$ cat src/rtl/decoder_func_pkg.sv
// Shared constants, minterm decoder and configuration record for the
// programmable decoder function generator.
package decoder_func_pkg;

    localparam int DEF_SEL_W    = 3;
    localparam int DEF_NUM_FUNC = 3;
    localparam int DEF_CNT_W    = 8;
    localparam int DEF_NM       = 1 << DEF_SEL_W;

    // Widest select the shared decoder supports; callers cast down to NM.
    localparam int MAX_SEL_W = 8;
    localparam int MAX_NM    = 1 << MAX_SEL_W;

    // One function's programmable state at the default geometry.
    typedef struct packed {
        logic [DEF_NM-1:0] mask;
        logic              inv;
    } cfg_t;

    // One-hot minterm vector for a select value.
    function automatic logic [MAX_NM-1:0] onehot_dec(input logic [MAX_SEL_W-1:0] sel);
        logic [MAX_NM-1:0] vec;
        vec      = '0;
        vec[sel] = 1'b1;
        return vec;
    endfunction

endpackage

$ cat src/rtl/decoder_func_slice.sv
// One output function: programmable minterm mask with inversion, plus a
// saturating hit counter fed by the top-level output transfer.
module decoder_func_slice
    import decoder_func_pkg::*;
#(
    parameter int            NM       = DEF_NM,
    parameter int            CNT_W    = DEF_CNT_W,
    parameter logic [NM-1:0] RST_MASK = '0,
    parameter logic          RST_INV  = 1'b0
) (
    input  logic             clk,
    input  logic             rst_n,
    input  logic             cfg_we,
    input  logic [NM-1:0]    cfg_mask,
    input  logic             cfg_inv,
    input  logic [NM-1:0]    dec,
    input  logic             cnt_clr,
    input  logic             hit,
    output logic             func,
    output logic [CNT_W-1:0] cnt
);

    typedef struct packed {
        logic [NM-1:0] mask;
        logic          inv;
    } slice_cfg_t;

    localparam logic [CNT_W-1:0] CNT_MAX = {CNT_W{1'b1}};

    slice_cfg_t       cfg_q, cfg_d;
    logic [CNT_W-1:0] cnt_q, cnt_d;

    // Configuration write: new mask/inv take effect after the edge.
    always_comb begin
        cfg_d = cfg_q;
        if (cfg_we) begin
            cfg_d.mask = cfg_mask;
            cfg_d.inv  = cfg_inv;
        end else begin
            cfg_d = cfg_q;
        end
    end

    // Function term from the currently stored configuration.
    always_comb begin
        func = (|(dec & cfg_q.mask)) ^ cfg_q.inv;
    end

    // Hit counter: clear has priority, otherwise count up and stick at max.
    always_comb begin
        cnt_d = cnt_q;
        if (cnt_clr) begin
            cnt_d = '0;
        end else if (hit && (cnt_q != CNT_MAX)) begin
            cnt_d = cnt_q + {{(CNT_W-1){1'b0}}, 1'b1};
        end else begin
            cnt_d = cnt_q;
        end
    end

    // Slice state registers with reset to the programmed defaults.
    always_ff @(posedge clk or negedge rst_n) begin
        if (!rst_n) begin
            cfg_q.mask <= RST_MASK;
            cfg_q.inv  <= RST_INV;
            cnt_q      <= '0;
        end else begin
            cfg_q <= cfg_d;
            cnt_q <= cnt_d;
        end
    end

    assign cnt = cnt_q;

endmodule

$ cat src/rtl/decoder_func_gen.sv
// Programmable decoder function generator: decodes a select into minterms,
// evaluates NUM_FUNC masked OR/NOR functions and registers the result
// behind a single valid/ready stage.
module decoder_func_gen
    import decoder_func_pkg::*;
#(
    parameter int SEL_W    = DEF_SEL_W,
    parameter int NUM_FUNC = DEF_NUM_FUNC,
    parameter int CNT_W    = DEF_CNT_W,
    parameter logic [NUM_FUNC*(2**SEL_W)-1:0] RST_MASKS = 24'h620994,
    parameter logic [NUM_FUNC-1:0]            RST_INV   = 3'b100
) (
    input  logic                         clk,
    input  logic                         rst_n,
    input  logic                         in_valid,
    output logic                         in_ready,
    input  logic [SEL_W-1:0]             in_sel,
    output logic                         out_valid,
    input  logic                         out_ready,
    output logic [(2**SEL_W)-1:0]        dec_out,
    output logic [NUM_FUNC-1:0]          func_out,
    input  logic                         cfg_we,
    input  logic [((NUM_FUNC > 1) ? $clog2(NUM_FUNC) : 1)-1:0] cfg_idx,
    input  logic [(2**SEL_W)-1:0]        cfg_mask,
    input  logic                         cfg_inv,
    input  logic                         cnt_clr,
    output logic [NUM_FUNC*CNT_W-1:0]    hit_cnt
);

    localparam int NM    = 2 ** SEL_W;
    localparam int IDX_W = (NUM_FUNC > 1) ? $clog2(NUM_FUNC) : 1;

    logic [NM-1:0]       dec_s;
    logic [NUM_FUNC-1:0] func_s;
    logic [NUM_FUNC-1:0] cfg_we_s;
    logic                accept_s;
    logic                xfer_s;

    logic                out_valid_q, out_valid_d;
    logic [NM-1:0]       dec_q, dec_d;
    logic [NUM_FUNC-1:0] func_q, func_d;

    // Minterm decode of the incoming select.
    always_comb begin
        dec_s = NM'(onehot_dec(MAX_SEL_W'(in_sel)));
    end

    assign in_ready = !out_valid_q || out_ready;
    assign accept_s = in_valid && in_ready;
    assign xfer_s   = out_valid_q && out_ready;

    for (genvar k = 0; k < NUM_FUNC; k++) begin : g_func
        // Out-of-range indices match no slice, so those writes vanish.
        assign cfg_we_s[k] = cfg_we && (cfg_idx == IDX_W'(k));

        decoder_func_slice #(
            .NM       (NM),
            .CNT_W    (CNT_W),
            .RST_MASK (RST_MASKS[k*NM +: NM]),
            .RST_INV  (RST_INV[k])
        ) u_slice (
            .clk      (clk),
            .rst_n    (rst_n),
            .cfg_we   (cfg_we_s[k]),
            .cfg_mask (cfg_mask),
            .cfg_inv  (cfg_inv),
            .dec      (dec_s),
            .cnt_clr  (cnt_clr),
            .hit      (xfer_s && func_q[k]),
            .func     (func_s[k]),
            .cnt      (hit_cnt[k*CNT_W +: CNT_W])
        );
    end

    // Output stage: load on accept, drop valid once drained, hold on stall.
    always_comb begin
        out_valid_d = out_valid_q;
        dec_d       = dec_q;
        func_d      = func_q;
        if (accept_s) begin
            out_valid_d = 1'b1;
            dec_d       = dec_s;
            func_d      = func_s;
        end else if (out_ready) begin
            out_valid_d = 1'b0;
        end else begin
            out_valid_d = out_valid_q;
        end
    end

    // Output stage registers.
    always_ff @(posedge clk or negedge rst_n) begin
        if (!rst_n) begin
            out_valid_q <= 1'b0;
            dec_q       <= '0;
            func_q      <= '0;
        end else begin
            out_valid_q <= out_valid_d;
            dec_q       <= dec_d;
            func_q      <= func_d;
        end
    end

    assign out_valid = out_valid_q;
    assign dec_out   = dec_q;
    assign func_out  = func_q;

endmodule
$ cat config.mk
export PLATFORM = asap7
export DESIGN_NAME = decoder_func_gen
export DESIGN_NICKNAME = d
export VERILOG_FILES = /design/src/rtl/decoder_func_pkg.sv /design/src/rtl/decoder_func_slice.sv /design/src/rtl/decoder_func_gen.sv
export SDC_FILE = /design/constraint.sdc
export NUM_CORES = 1
export LEC_CHECK = 0
export BUFFER_PORTS_ARGS = -buffer_cell BUFx2_ASAP7_75t_R
export CAP_MARGIN = 20
export CORE_MARGIN = 2
export CORE_UTILIZATION = 45
export CORNER = TC
export DETAILED_ROUTE_END_ITERATION = 10
export GPL_TIMING_DRIVEN = 0
export PLACE_DENSITY_LB_ADDON = 0.08
export SLEW_MARGIN = 25
export SYNTH_ARGS = -nofsm -noshare
export SYNTH_HDL_FRONTEND = slang
export SYNTH_HIERARCHICAL = 1
export SYNTH_MINIMUM_KEEP_SIZE = 0
export SYNTH_SLANG_ARGS = --single-unit
export TNS_END_PERCENT = 30
$ cat constraint.sdc
# times in ps, capacitances in fF
create_clock -name clk -period 230 [get_ports clk]
set_input_delay 69 -clock clk [delete_from_list [all_inputs] [get_ports clk]]
set_output_delay 69 -clock clk [all_outputs]
set_load 10 [all_outputs]
# == Word level (Yosys, flattened, before mapping) ==
# Cells that the tools add are included.
# word_totals
reg_bits,63
wordCells,60
output_inout_bits,37
inputBits,20
# classes
magnitude_cmp,2
n_eq_ne,5
n_mux,10
n_bitwise,6
reduce_logical,22
addsub,3
# ops
operator,n
two-way mux 8 bit,6
adder 8 x 1 -> 8 bit (second input constant),3
bitwise AND 8 bit,3
!= test 8 bit (second input constant),3
OR reduction 8 bit,3
logical AND 1 bit,12
less-than comparator 3 x 9 -> 1 bit (second input constant),1
nonzero test 2 bit,4
demux 1 bit (select 3 bit),1
greater-or-equal comparator 3 x 1 -> 1 bit (second input constant),1
two-way mux 1 bit,3
bitwise XOR 1 bit,3
== test 2 x 1 -> 1 bit (second input constant),1
== test 2 bit (second input constant),1
logical NOT 2 bit,1
logical NOT 1 bit,1
logical OR 1 bit,1

# == Logic depth before layout (Yosys ltp) ==
# Gate-level depths: netlist (run 1).
# depth
depth_word,7
ltp_mapped,7
ltp_nobuf,7

# == By module ==
# The synthesis (run 1) kept the hierarchy.
# modules_own_cells
module,area_per_inst_um2,cells_each,seq_area_each_um2,n_inst
decoder_func_slice,12.903,91,6.444,3
decoder_func_gen,9.390,75,4.549,1

# == Worst setup path before layout (run 1) ==
# OpenSTA, ideal clock, no wires.
# synth_timing
path_type,reg2reg
startpoint,"reg out_valid_q, in the netlist out_valid"
endpoint,reg g_func[0].u_slice.cnt_q[6]
path_buffers,0
setup_slack_ps,-71.2
required_time_ps,209.5
setup_ps,20.5
arrival_time_ps,280.7
path_stages_with_launch,7
period_less_slack_ps,301.2
cell_sequence,DFFASRHQNx1 INVx1 AND3x1 INVx1 OR3x1 NAND2x1 AND3x1
# synth_via
elab_chain_len,4
# synth_lines
element,line_no,rtl
start: declaration,decoder_func_gen.sv:39,"logic out_valid_q, out_valid_d;"
start signal: assignment,decoder_func_gen.sv:98,out_valid_q <= out_valid_d;
logical AND 1 bit,decoder_func_gen.sv:50,assign xfer_s = out_valid_q && out_ready;
logical AND 1 bit,decoder_func_gen.sv:69,".hit (xfer_s && func_q[k]),"
logical AND 1 bit,decoder_func_slice.sv:54,end else if (hit && (cnt_q != CNT_MAX)) begin
nonzero test 2 bit (no source line),--,
end signal: assignment,decoder_func_slice.sv:69,cnt_q <= cnt_d;
end: declaration,decoder_func_slice.sv:31,"logic [CNT_W-1:0] cnt_q, cnt_d;"
# Every way passes these cells.
# A chain may end at the register's enable or synchronous reset.

# == Worst setup path in the final report (run 1) ==
# layout_timing
startpoint,"reg out_valid_q, in the netlist out_valid"
endpoint,reg g_func[1].u_slice.cnt_q[6]
# layout_via
elab_chain_len,4
# layout_lines
element,line_no
logical AND 1 bit,decoder_func_gen.sv:50
logical AND 1 bit,decoder_func_gen.sv:69
logical AND 1 bit,decoder_func_slice.sv:54
nonzero test 2 bit (no source line),--
end signal: assignment,decoder_func_slice.sv:69
end: declaration,decoder_func_slice.sv:31
# Every way passes these cells.

==> results of run 1 <==
kinds of logic after synthesis:
family          count (synthesis)  share of synthesized area
other cells                     4                    0.00364
simple gates                  108                      0.210
buf+inv                        85                     0.0867
compound gates                 82                      0.183
xor+xnor                        6                     0.0200
flops                          63                      0.497
per-stage QoR:
stage                     instance area (um^2)  total power (W)  instances  TNS (ps)
after floorplan                           51.2         0.000463        407      -268
after global placement                    57.4         0.000506        537      -853
after detailed placement                  57.4         0.000507        537      -766
after CTS                                 63.4         0.000758        573     -1071
after global routing                      65.5         0.000789        592     -1488
final                                     65.5         0.000759        592      -891
metal layers:
layer,routed length (um),vias up,global-route usage
M7,0,-,0
M6,0,0,0
M5,31,0,0.0227
M4,73,39,0.0192
M3,473,178,0.104
M2,427,1949,0.143
M1,-,1387,-
repair_timing:
action	in CTS	in global routing
pin swaps	12	11
gates cloned	0	0
setup buffers	21	19
gates resized for setup	108	16
setup endpoints to repair	51	58
area by class of cell:
cell class	instances	area share
flip-flops and latches	63	0.365
multi-input cells	196	0.309
repair buffers	96	0.158
inverters	76	0.0566
tie cells	63	0.0421
well taps	74	0.0330
clock buffers	15	0.0238
plain buffers	8	0.0111
clock inverters	1	0.00134
cells in the final DEF, fill, tap and decap left out, types with 2 or more instances in the layout:
cell and n:
NOR3x1 3, AO21x1 37, AND3x2 3, BUFx3 40, AO22x1 11, OR5x1 3
AND4x2 3, INVx3 4, INVx1 54, BUFx8 2, DFFASRHQNx1 63, AO21x2 4
NOR2x1 37, OA211x2 3, AOI211x1 6, OAI21x1 4, INVx2 18, AND2x2 13
OR3x1 16, XNOR2x2 6, BUFx2 35, OR4x1 3, BUFx6f 40, BUFx10 2
NAND2x1 7, AOI21x1 6, AND2x4 3, TIEHIx1 63, AND3x1 13, AND3x4 3
OA21x2 10
power by group:
group,leakage [nW],internal [W],switching (W),total [W]
Combinational,45.0,0.000107,0.000132,0.000238
Sequential,9.92,0.000270,0.0000235,0.000293
Clock,1.94,0.000115,0.000113,0.000228
Total,56.9,0.000491,0.000268,0.000759
state kept, by name, indices dropped and copies added (netlist names):
register and count:
dec_out 8, out_valid 1, g_func.u_slice/cnt 24, func_out 3
g_func.u_slice/cfg_q 27
synthesized netlist by cell type (all sizes together):
master,instances,area (um^2)
AND3,19,1.71
NOR3,3,0.481
OR5,3,0.350
NAND2,7,0.612
TIEHI,4,0.175
AO22,12,1.57
DFFASRHQN,63,23.9
OR4,3,0.306
AOI211,6,1.05
AO21,41,3.65
AND4,3,0.350
INV,76,3.37
AOI21,6,0.700
OA211,3,0.350
BUF,9,0.802
NOR2,37,3.24
XNOR2,6,0.962
OA21,10,1.02
OR2,1,0.0875
OAI21,4,0.467
OR3,16,1.40
AND2,16,1.57
worst max path at each step:
stage	from	slack, ps	to	cells past startpoint
floorplan	out_valid$_DFFE_PN0P_	-20	g_func[2].u_slice/cnt[6]$_DFFE_PN0P_	6
global placement	in_sel[0]	-57	func_out[1]$_DFFE_PN0P_	8
detailed placement	in_sel[0]	-57	func_out[1]$_DFFE_PN0P_	8
CTS	out_valid$_DFFE_PN0P_	-47	in_ready	2
global route	out_valid$_DFFE_PN0P_	-45	out_valid	3
finish	out_valid$_DFFE_PN0P_	-34	g_func[1].u_slice/cnt[6]$_DFFE_PN0P_	8
worst max-delay path, delay by kind of cell (launching register included):
kind / cells / cell delay (ps)
buf+inv: 4 / 65
simple gates: 4 / 110
flops: 1 / 70
==> results.tsv, run 1 <==
metric	value	unit
CP cell instances	BUFx3 -> INVx3 -> BUFx6f -> AND3x4 -> INVx3 -> OR3x1 -> NAND2x1 -> AND3x1	
fin nets	533	
CP max stage cell	DFFASRHQNx1	
CTS tree	done	
worst-margin pin slew	240	ps
Largest stage delay, worst path	70	ps
Hold Path Class	in -> async	
fin crit share	1.15	
WL per Instance	1.70	um
Post-Syn Area	48.1	um^2
data required time of the worst path	274	ps
Synth Warn #	35	
share of layout cells above drive strength 1	0.371	
worst-skew pair later-pin latency	62	ps
hold_buf cts	0	
Power Dens Cells	11600	nW/um^2
Final HPWL DP	709	um
GRT overflow	0	
DRT antenna net count	0	
setup repair after global routing missed its margin	yes	
max_slew headroom	0.250	
status	finished, violations left	
Worst Setup Start Kind	flop	
largest net degree at the start of global routing	64	
global-route wire length before repair	1590	um
Fin. Hold Viols	0	
Core Util, Final	0.639	
Die ar.	206	um^2
IO Port Bufs	56	
worst r2r dst	g_func[1].u_slice/cnt[6]$_DFFE_PN0P_	
type of destination of the critical path	flop	
area grow syn2layout	36.1	%
H-tree Lvls	3	
DRC errors left	0	
Cell Rows	37	
Post-Place Worst Slack	-57.1	ps
Lkg Pwr	56.9	nW
Mapped Cells	348	
final setup fails	55	
Layout fillers	581	
Initial DRT Pass Iterations	3	
Clock Sinks	63	
Final Skew	5.26	ps
effective utilization at floorplan	0.469	
reg2reg start	out_valid$_DFFE_PN0P_	
R2R Setup Slk	-34	ps
Tot GR Track Use	0.0586	
failing checks	setup timing	
CTS Buf Count	9	
Distinct cells, synth	27	
diodes inserted	0	
CP arrival	308	ps
Yosys reg bits	63	
Max Clk Rate	3780	MHz
Core Region	102	um^2
sequential fraction of the synthesis area	0.497	
worst setup margin	-34.2	ps
most frequent CP cell	INVx3	
post-route minimum period	264	ps
Die Y	14.3	um
vias post-DR	3553	
synthesized area per cell	0.138	um^2
DRT Wirelength	1010	um
Die W	14.3	um
worst-path maximum fanout	6	
hold_ws	24.2	ps
maximum vdd drop	0.00504	V
kind of critical path	reg -> reg	
clk root buf	BUFx2	
DR iter-0 viols	64	
Max Cap Viol	0	
Reg clk slew, reported paths	30	ps
number of global-route vias before repair	3248	
I/O Pins	57	
Register Area	23.9	um^2
GPL Wtd Cong	0.577	
multi-input combinational cell area	20.2	um^2
vias per cell	6.00	
Final Max Slew Viols	0	
cells on worst reg2reg path	8	
clock tree buffer depth	2	
No activity file was read; power rests on OpenSTA's default activity.
==> inputs of run 2 (changes only) <==
--- a/config.mk
+++ b/config.mk
@@ -5,12 +5,12 @@
 export SDC_FILE = /design/constraint.sdc
 export NUM_CORES = 1
 export LEC_CHECK = 0
-export BUFFER_PORTS_ARGS = -buffer_cell BUFx2_ASAP7_75t_R
 export CAP_MARGIN = 20
 export CORE_MARGIN = 2
 export CORE_UTILIZATION = 45
 export CORNER = TC
 export DETAILED_ROUTE_END_ITERATION = 10
+export DONT_BUFFER_PORTS = 1
 export GPL_TIMING_DRIVEN = 0
 export PLACE_DENSITY_LB_ADDON = 0.08
 export SLEW_MARGIN = 25
==> constraint.sdc (replaced) <==
# times in ps, capacitances in fF
create_clock -name clk -period 230 [get_ports clk]
set_input_delay 46 -clock clk [delete_from_list [all_inputs] [get_ports clk]]
set_output_delay 46 -clock clk [all_outputs]
set_load 10 [all_outputs]
==> run 2 against run 1 <==
The run still ends with setup timing unresolved. Non-clock buffer count is 43 lower. First-iteration DRC count increased by 6.3%. Final cell count fell by 7.4%. Largest power group unchanged.
==> results.tsv, run 2 (synthesized netlist as in run 1, its figures left out) <==
metric	value	unit	change
status	finished, violations left		
failing checks	setup timing		
CTS tree	done		
DRT M2 WL	382	um	-11%
diodes inserted	0		unchanged
CTS Buf Count	9		unchanged
hold_ws	7.80	ps	-16.4 ps
DRT antenna net count	0		unchanged
share of layout cells above drive strength 1	0.350		-0.0204
post-route minimum period	261	ps	-3.52 ps
H-tree Lvls	3		unchanged
clk root buf	BUFx2		
vias post-DR	3368		-5.2%
Initial DRT Pass Iterations	3		unchanged
WHS Path Cells	2		
type of destination of the critical path	flop		
Power Dens Cells	11700	nW/um^2	+0.56%
Die ar.	206	um^2	unchanged
IO Port Bufs	0		-100%
GRT overflow	0		unchanged
Final HPWL DP	689	um	-2.8%
WL per Instance	1.77	um	+4.1%
Fin. Hold Viols	0		unchanged
worst-path maximum fanout	6		unchanged
Core Region	102	um^2	unchanged
Clock Sinks	63		unchanged
Cell Rows	37		unchanged
CP cell instances	INVx3 -> AND3x4 -> INVx3 -> OR3x1 -> NAND2x1 -> AND3x1		
Die Y	14.3	um	unchanged
Lkg Pwr	44.0	nW	-23%
setup repair after global routing missed its margin	yes		
I/O Pins	57		unchanged
M4 wire len	118	um	+62%
CP arrival	306	ps	-2 ps
worst setup margin	-30.7	ps	+3.52 ps
worst-skew pair later-pin latency	62	ps	about the same
worst-margin pin slew	114	ps	-126 ps
CP max stage cell	DFFASRHQNx1		
Final Max Slew Viols	0		unchanged
Worst Setup Start Kind	flop		
fin crit share	1.13		-0.0153
Max Cap Viol	0		unchanged
global-route wire length before repair	1540	um	-3.2%
vias per cell	6.15		+2.4%
max reg flops	27		unchanged
final setup fails	25		-55%
largest net degree at the start of global routing	64		unchanged
Hold Path Class	in -> reg		
M3 WL	429	um	-9.3%
Post-Place Worst Slack	-34.4	ps	+22.7 ps
reg2reg start	out_valid$_DFFE_PN0P_		
area grow syn2layout	25.5	%	
hold path endpoint	dec_out[2]$_DFFE_PN0P_		
number of global-route vias before repair	3041		-6.4%
worst r2r dst	g_func[1].u_slice/cnt[6]$_DFFE_PN0P_		
Register Area	23.9	um^2	unchanged
effective utilization at floorplan	0.469		unchanged
DRT Wirelength	969	um	-3.7%
Tot GR Track Use	0.0575		-0.00119
R2R Setup Slk	-31	ps	+4 ps
cell area after layout	60.4	um^2	-7.8%
GPL Wtd Cong	0.566		-1.9%
Die W	14.3	um	unchanged
Largest stage delay, worst path	76	ps	+6 ps
Layout fillers	578		-0.52%
HP Start	in_sel[1]		
kind of critical path	reg -> reg		
Max Clk Rate	3840	MHz	+1.4%
most frequent CP cell	INVx3		
maximum vdd drop	0.00438	V	-13%
data required time of the worst path	275	ps	about the same
max_slew headroom	0.645		+0.395
multi-input combinational cell area	20.5	um^2	+1.4%
Final Skew	6.65	ps	+1.39 ps
cells on worst reg2reg path	6		-2
fin nets	490		-8.1%
DR iter-0 viols	68		+6.3%
Reg clk slew, reported paths	30	ps	about the same
dpl cell area	53.3	um^2	-7.1%
most frequent cells in the layout	63 x DFFASRHQNx1, 63 x TIEHIx1, 48 x BUFx2		
DRC errors left	0		unchanged
Largest Register	g_func.u_slice/cfg_q		
clock tree buffer depth	2		unchanged
-- run 2: metrics by stage --
| step | setup TNS, ps | power [W] | cells | util |
|---|---|---|---|---|
| 2_1_floorplan | -226 | 0.000463 | 407 | - |
| 3_3_place_gp | -402 | 0.000477 | 481 | 0.520 |
| 3_5_place_dp | -421 | 0.000478 | 481 | 0.520 |
| 4_1_cts | -551 | 0.000703 | 529 | 0.570 |
| 5_1_grt | -629 | 0.000733 | 548 | 0.589 |
| 6_report | -343 | 0.000704 | 548 | 0.589 |
-- run 2: worst max-delay path by stage --
stage,from,endpoint,slack [ps],cells after the start
6_report,out_valid$_DFFE_PN0P_,g_func[1].u_slice/cnt[6]$_DFFE_PN0P_,-31,6
5_1_grt,out_valid$_DFFE_PN0P_,in_ready,-41,3
4_1_cts,out_valid$_DFFE_PN0P_,g_func[1].u_slice/cnt[6]$_DFFE_PN0P_,-37,6
3_5_place_dp,out_valid$_DFFE_PN0P_,g_func[1].u_slice/cnt[6]$_DFFE_PN0P_,-34,6
3_3_place_gp,out_valid$_DFFE_PN0P_,g_func[1].u_slice/cnt[6]$_DFFE_PN0P_,-32,6
2_1_floorplan,out_valid$_DFFE_PN0P_,g_func[2].u_slice/cnt[6]$_DFFE_PN0P_,-20,6
-- run 2: layout make-up --
cell class,instances,share of cell area
Sequential cell,63,0.396
Buffer,9,0.0145
Timing Repair Buffer,52,0.0737
Inverter,76,0.0729
Tap cell,74,0.0357
Multi-Input combinational cell,196,0.340
Tie cell,63,0.0456
Clock buffer,15,0.0220
-- run 2: repair_timing --
item	CTS	global route
pin swaps	22	16
endpoints found under the hold margin	115	40
setup endpoints to repair	44	60
setup buffers	14	8
hold buffers	19	11
-- run 2: worst max-delay path, delay by kind of cell, from the launching register on --
family | cells | cell delay [ps]
DFF | 1 | 76
and+or+nand+nor | 4 | 122
buffers and inverters | 2 | 44
-- run 2: metal layers --
layer / track usage / up-vias / part of all wire
M5: 0.0187 / 0 / 0.039
M1: - / 1300 / -
M4: 0.0324 / 37 / 0.12
M2: 0.130 / 1851 / 0.39
M7: 0 / - / 0
M3: 0.103 / 180 / 0.44
M6: 0 / 0 / 0
-- run 2: where the power goes --
part	internal, W	switching, W	leakage, nW
clock network	0.0000884	0.000108	1.43
registers	0.000270	0.0000250	9.92
logic	0.0000878	0.000125	32.6
total	0.000446	0.000258	44.0
==> inputs of run 3 (changes only) <==
--- a/config.mk
+++ b/config.mk
@@ -7,12 +7,14 @@
 export LEC_CHECK = 0
 export CAP_MARGIN = 20
 export CORE_MARGIN = 2
-export CORE_UTILIZATION = 45
+export CORE_UTILIZATION = 57
 export CORNER = TC
 export DETAILED_ROUTE_END_ITERATION = 10
 export DONT_BUFFER_PORTS = 1
 export GPL_TIMING_DRIVEN = 0
 export PLACE_DENSITY_LB_ADDON = 0.08
+export REMOVE_ABC_BUFFERS = 1
+export SETUP_SLACK_MARGIN = 40.0
 export SLEW_MARGIN = 25
 export SYNTH_ARGS = -nofsm -noshare
 export SYNTH_HDL_FRONTEND = slang
==> run 3 against run 2 <==
The flow still finishes with violations (setup timing). Clock-buffer cell count shrank 3. Register-to-register slack improved by 6 ps. First-iteration DRC count grew 16%.
==> results.tsv, run 3 (synthesized netlist as in run 1, its figures left out) <==
metric	value	unit	change
status	finished, violations left		
failing checks	setup timing		
Die ar.	174	um^2	-15%
Max Clk Rate	3920	MHz	+2.2%
most frequent cells in the layout	63 x DFFASRHQNx1, 63 x TIEHIx1, 49 x BUFx2		
setup repair after global routing missed its margin	yes		
Initial DRT Pass Iterations	3		unchanged
Seq pwr share	0.402		-0.017
DR iter-0 viols	79		+16%
area grow syn2layout	26.3	%	
worst-path maximum fanout	5		-1
Clock Sinks	63		unchanged
switching power	0.000280	W	+8.3%
cells on worst reg2reg path	6		unchanged
GPL Wtd Cong	0.534		-5.7%
worst-skew pair later-pin latency	63	ps	about the same
global-route wire length before repair	1520	um	-1.3%
vias per cell	6.28		+2.3%
fin crit share	1.11		-0.0243
H-tree Lvls	3		unchanged
Tot GR Track Use	0.0663		+0.00889
Clock Power Share	0.286		+0.007
WHS Path Cells	2		unchanged
CP arrival	299	ps	-6 ps
vias post-DR	3425		+1.7%
highest routed layer	M5		
Die W	13.2	um	-8.0%
Reg clk slew, reported paths	35	ps	+5 ps
Die Y	13.2	um	-8.0%
DRT antenna net count	0		unchanged
post-route minimum period	255	ps	-5.60 ps
Power Dens Cells	12100	nW/um^2	+3.8%
Fin. Hold Viols	0		unchanged
final setup fails	31		+24%
share of layout cells above drive strength 1	0.359		+0.00887
WL per Instance	1.77	um	+0.24%
largest net degree at the start of global routing	64		unchanged
placed insts	464		-3.5%
R2R Setup Slk	-25	ps	+6 ps
I/O Pins	57		unchanged
worst r2r dst	g_func[0].u_slice/cnt[6]$_DFFE_PN0P_		
Final Skew	6.54	ps	-0.103 ps
hold path endpoint	dec_out[5]$_DFFE_PN0P_		
reg2reg start	out_valid$_DFFE_PN0P_		
effective utilization at floorplan	0.592		+0.122
Register Area	23.9	um^2	unchanged
type of destination of the critical path	flop		
sw frac	0.380		+0.0138
Cell Rows	33		-11%
Gate power share	0.312		+0.010
M3 WL	488	um	+14%
DRT M2 WL	333	um	-13%
multi-input combinational cell area	20.6	um^2	+0.50%
clk root buf	BUFx2		
Largest Register	g_func.u_slice/cfg_q		
Final HPWL DP	667	um	-3.2%
GRT overflow	0		unchanged
Core Util, Final	0.747		+0.158
Core Region	81.3	um^2	-21%
P_int	0.000456	W	+2.1%
Final Max Slew Viols	0		unchanged
fin nets	494		+0.82%
HP Start	in_sel[0]		
Layout fillers	450		-22%
CTS tree	done		
data required time of the worst path	274	ps	about the same
Worst Setup Start Kind	flop		
worst setup margin	-25.1	ps	+5.60 ps
maximum vdd drop	0.00379	V	-13%
Lkg Pwr	44.6	nW	+1.5%
Hold Path Class	in -> reg		
clock tree buffer depth	2		unchanged
max reg flops	27		unchanged
kind of critical path	reg -> reg		
DRC errors left	0		unchanged
IO Port Bufs	0		unchanged
number of global-route vias before repair	3117		+2.5%
DRT Wirelength	966	um	-0.31%
diodes inserted	0		unchanged
worst-margin pin slew	166	ps	+52.8 ps
max_slew headroom	0.480		-0.165
M4 wire len	114	um	-3.4%
CTS Buf Count	9		unchanged
Max Cap Viol	0		unchanged
Layout Cells excl Fill	545		-0.55%
run 3: cell type report:
class,instances,area share
clock buffers,12,0.0187
clock inverters,4,0.00528
inverters,76,0.0756
multi-input cells,196,0.340
flip-flops and latches,63,0.393
well taps,66,0.0317
tie cells,63,0.0454
repair buffers,65,0.0905
run 3: through the flow:
step	total power, W	TNS (ps)	instance area (um^2)	setup WS (ps)	hold WS [ps]
2_1_floorplan	0.000453	-1220	49.9	-71.2	19.3
3_3_place_gp	0.000467	-1632	51.8	-95.7	26.4
3_5_place_dp	0.000468	-1673	51.8	-98.0	26.3
4_1_cts	0.000722	-338	58.7	-26.7	0.305
5_1_grt	0.000762	-604	60.7	-30.6	0.868
6_report	0.000735	-308	60.7	-25.1	5.18
run 3: power by group through the flow:
stage	logic, W	clock network, W	registers [W]
finish	0.000229	0.000210	0.000296
global route	0.000241	0.000223	0.000298
CTS	0.000211	0.000212	0.000299
detailed placement	0.000166	0	0.000303
global placement	0.000164	0	0.000303
floorplan	0.000153	0	0.000300
run 3: metal layers:
metal / track usage / up-vias
M7: 0 / -
M6: 0 / 0
M5: 0.0195 / 0
M4: 0.0278 / 39
M3: 0.139 / 216
M2: 0.137 / 1861
M1: - / 1309
run 3: critical path, stage by stage (launching register included):
cell,delay (ps)
DFFASRHQNx1,74
INVx3,32
AND3x4,40
INVx3,9
OR3x1,37
NAND2x1,15
AND3x1,28
run 3: worst max path at each step:
stage / from / endpoint / slack (ps)
floorplan: out_valid$_DFFE_PN0P_ / g_func[0].u_slice/cnt[6]$_DFFE_PN0P_ / -71
global placement: out_valid$_DFFE_PN0P_ / g_func[0].u_slice/cnt[6]$_DFFE_PN0P_ / -96
detailed placement: out_valid$_DFFE_PN0P_ / g_func[0].u_slice/cnt[6]$_DFFE_PN0P_ / -98
CTS: out_valid$_DFFE_PN0P_ / g_func[0].u_slice/cnt[6]$_DFFE_PN0P_ / -27
global route: out_valid$_DFFE_PN0P_ / g_func[0].u_slice/cnt[6]$_DFFE_PN0P_ / -31
finish: out_valid$_DFFE_PN0P_ / g_func[0].u_slice/cnt[6]$_DFFE_PN0P_ / -25
run 3: timing repair:
action | CTS | global route
pin swaps | 37 | 20
endpoints found under the hold margin | 115 | 14
hold buffers | 35 | 5
gates cloned | 0 | 0
setup buffers | 12 | 13
setup endpoints to repair | 70 | 72
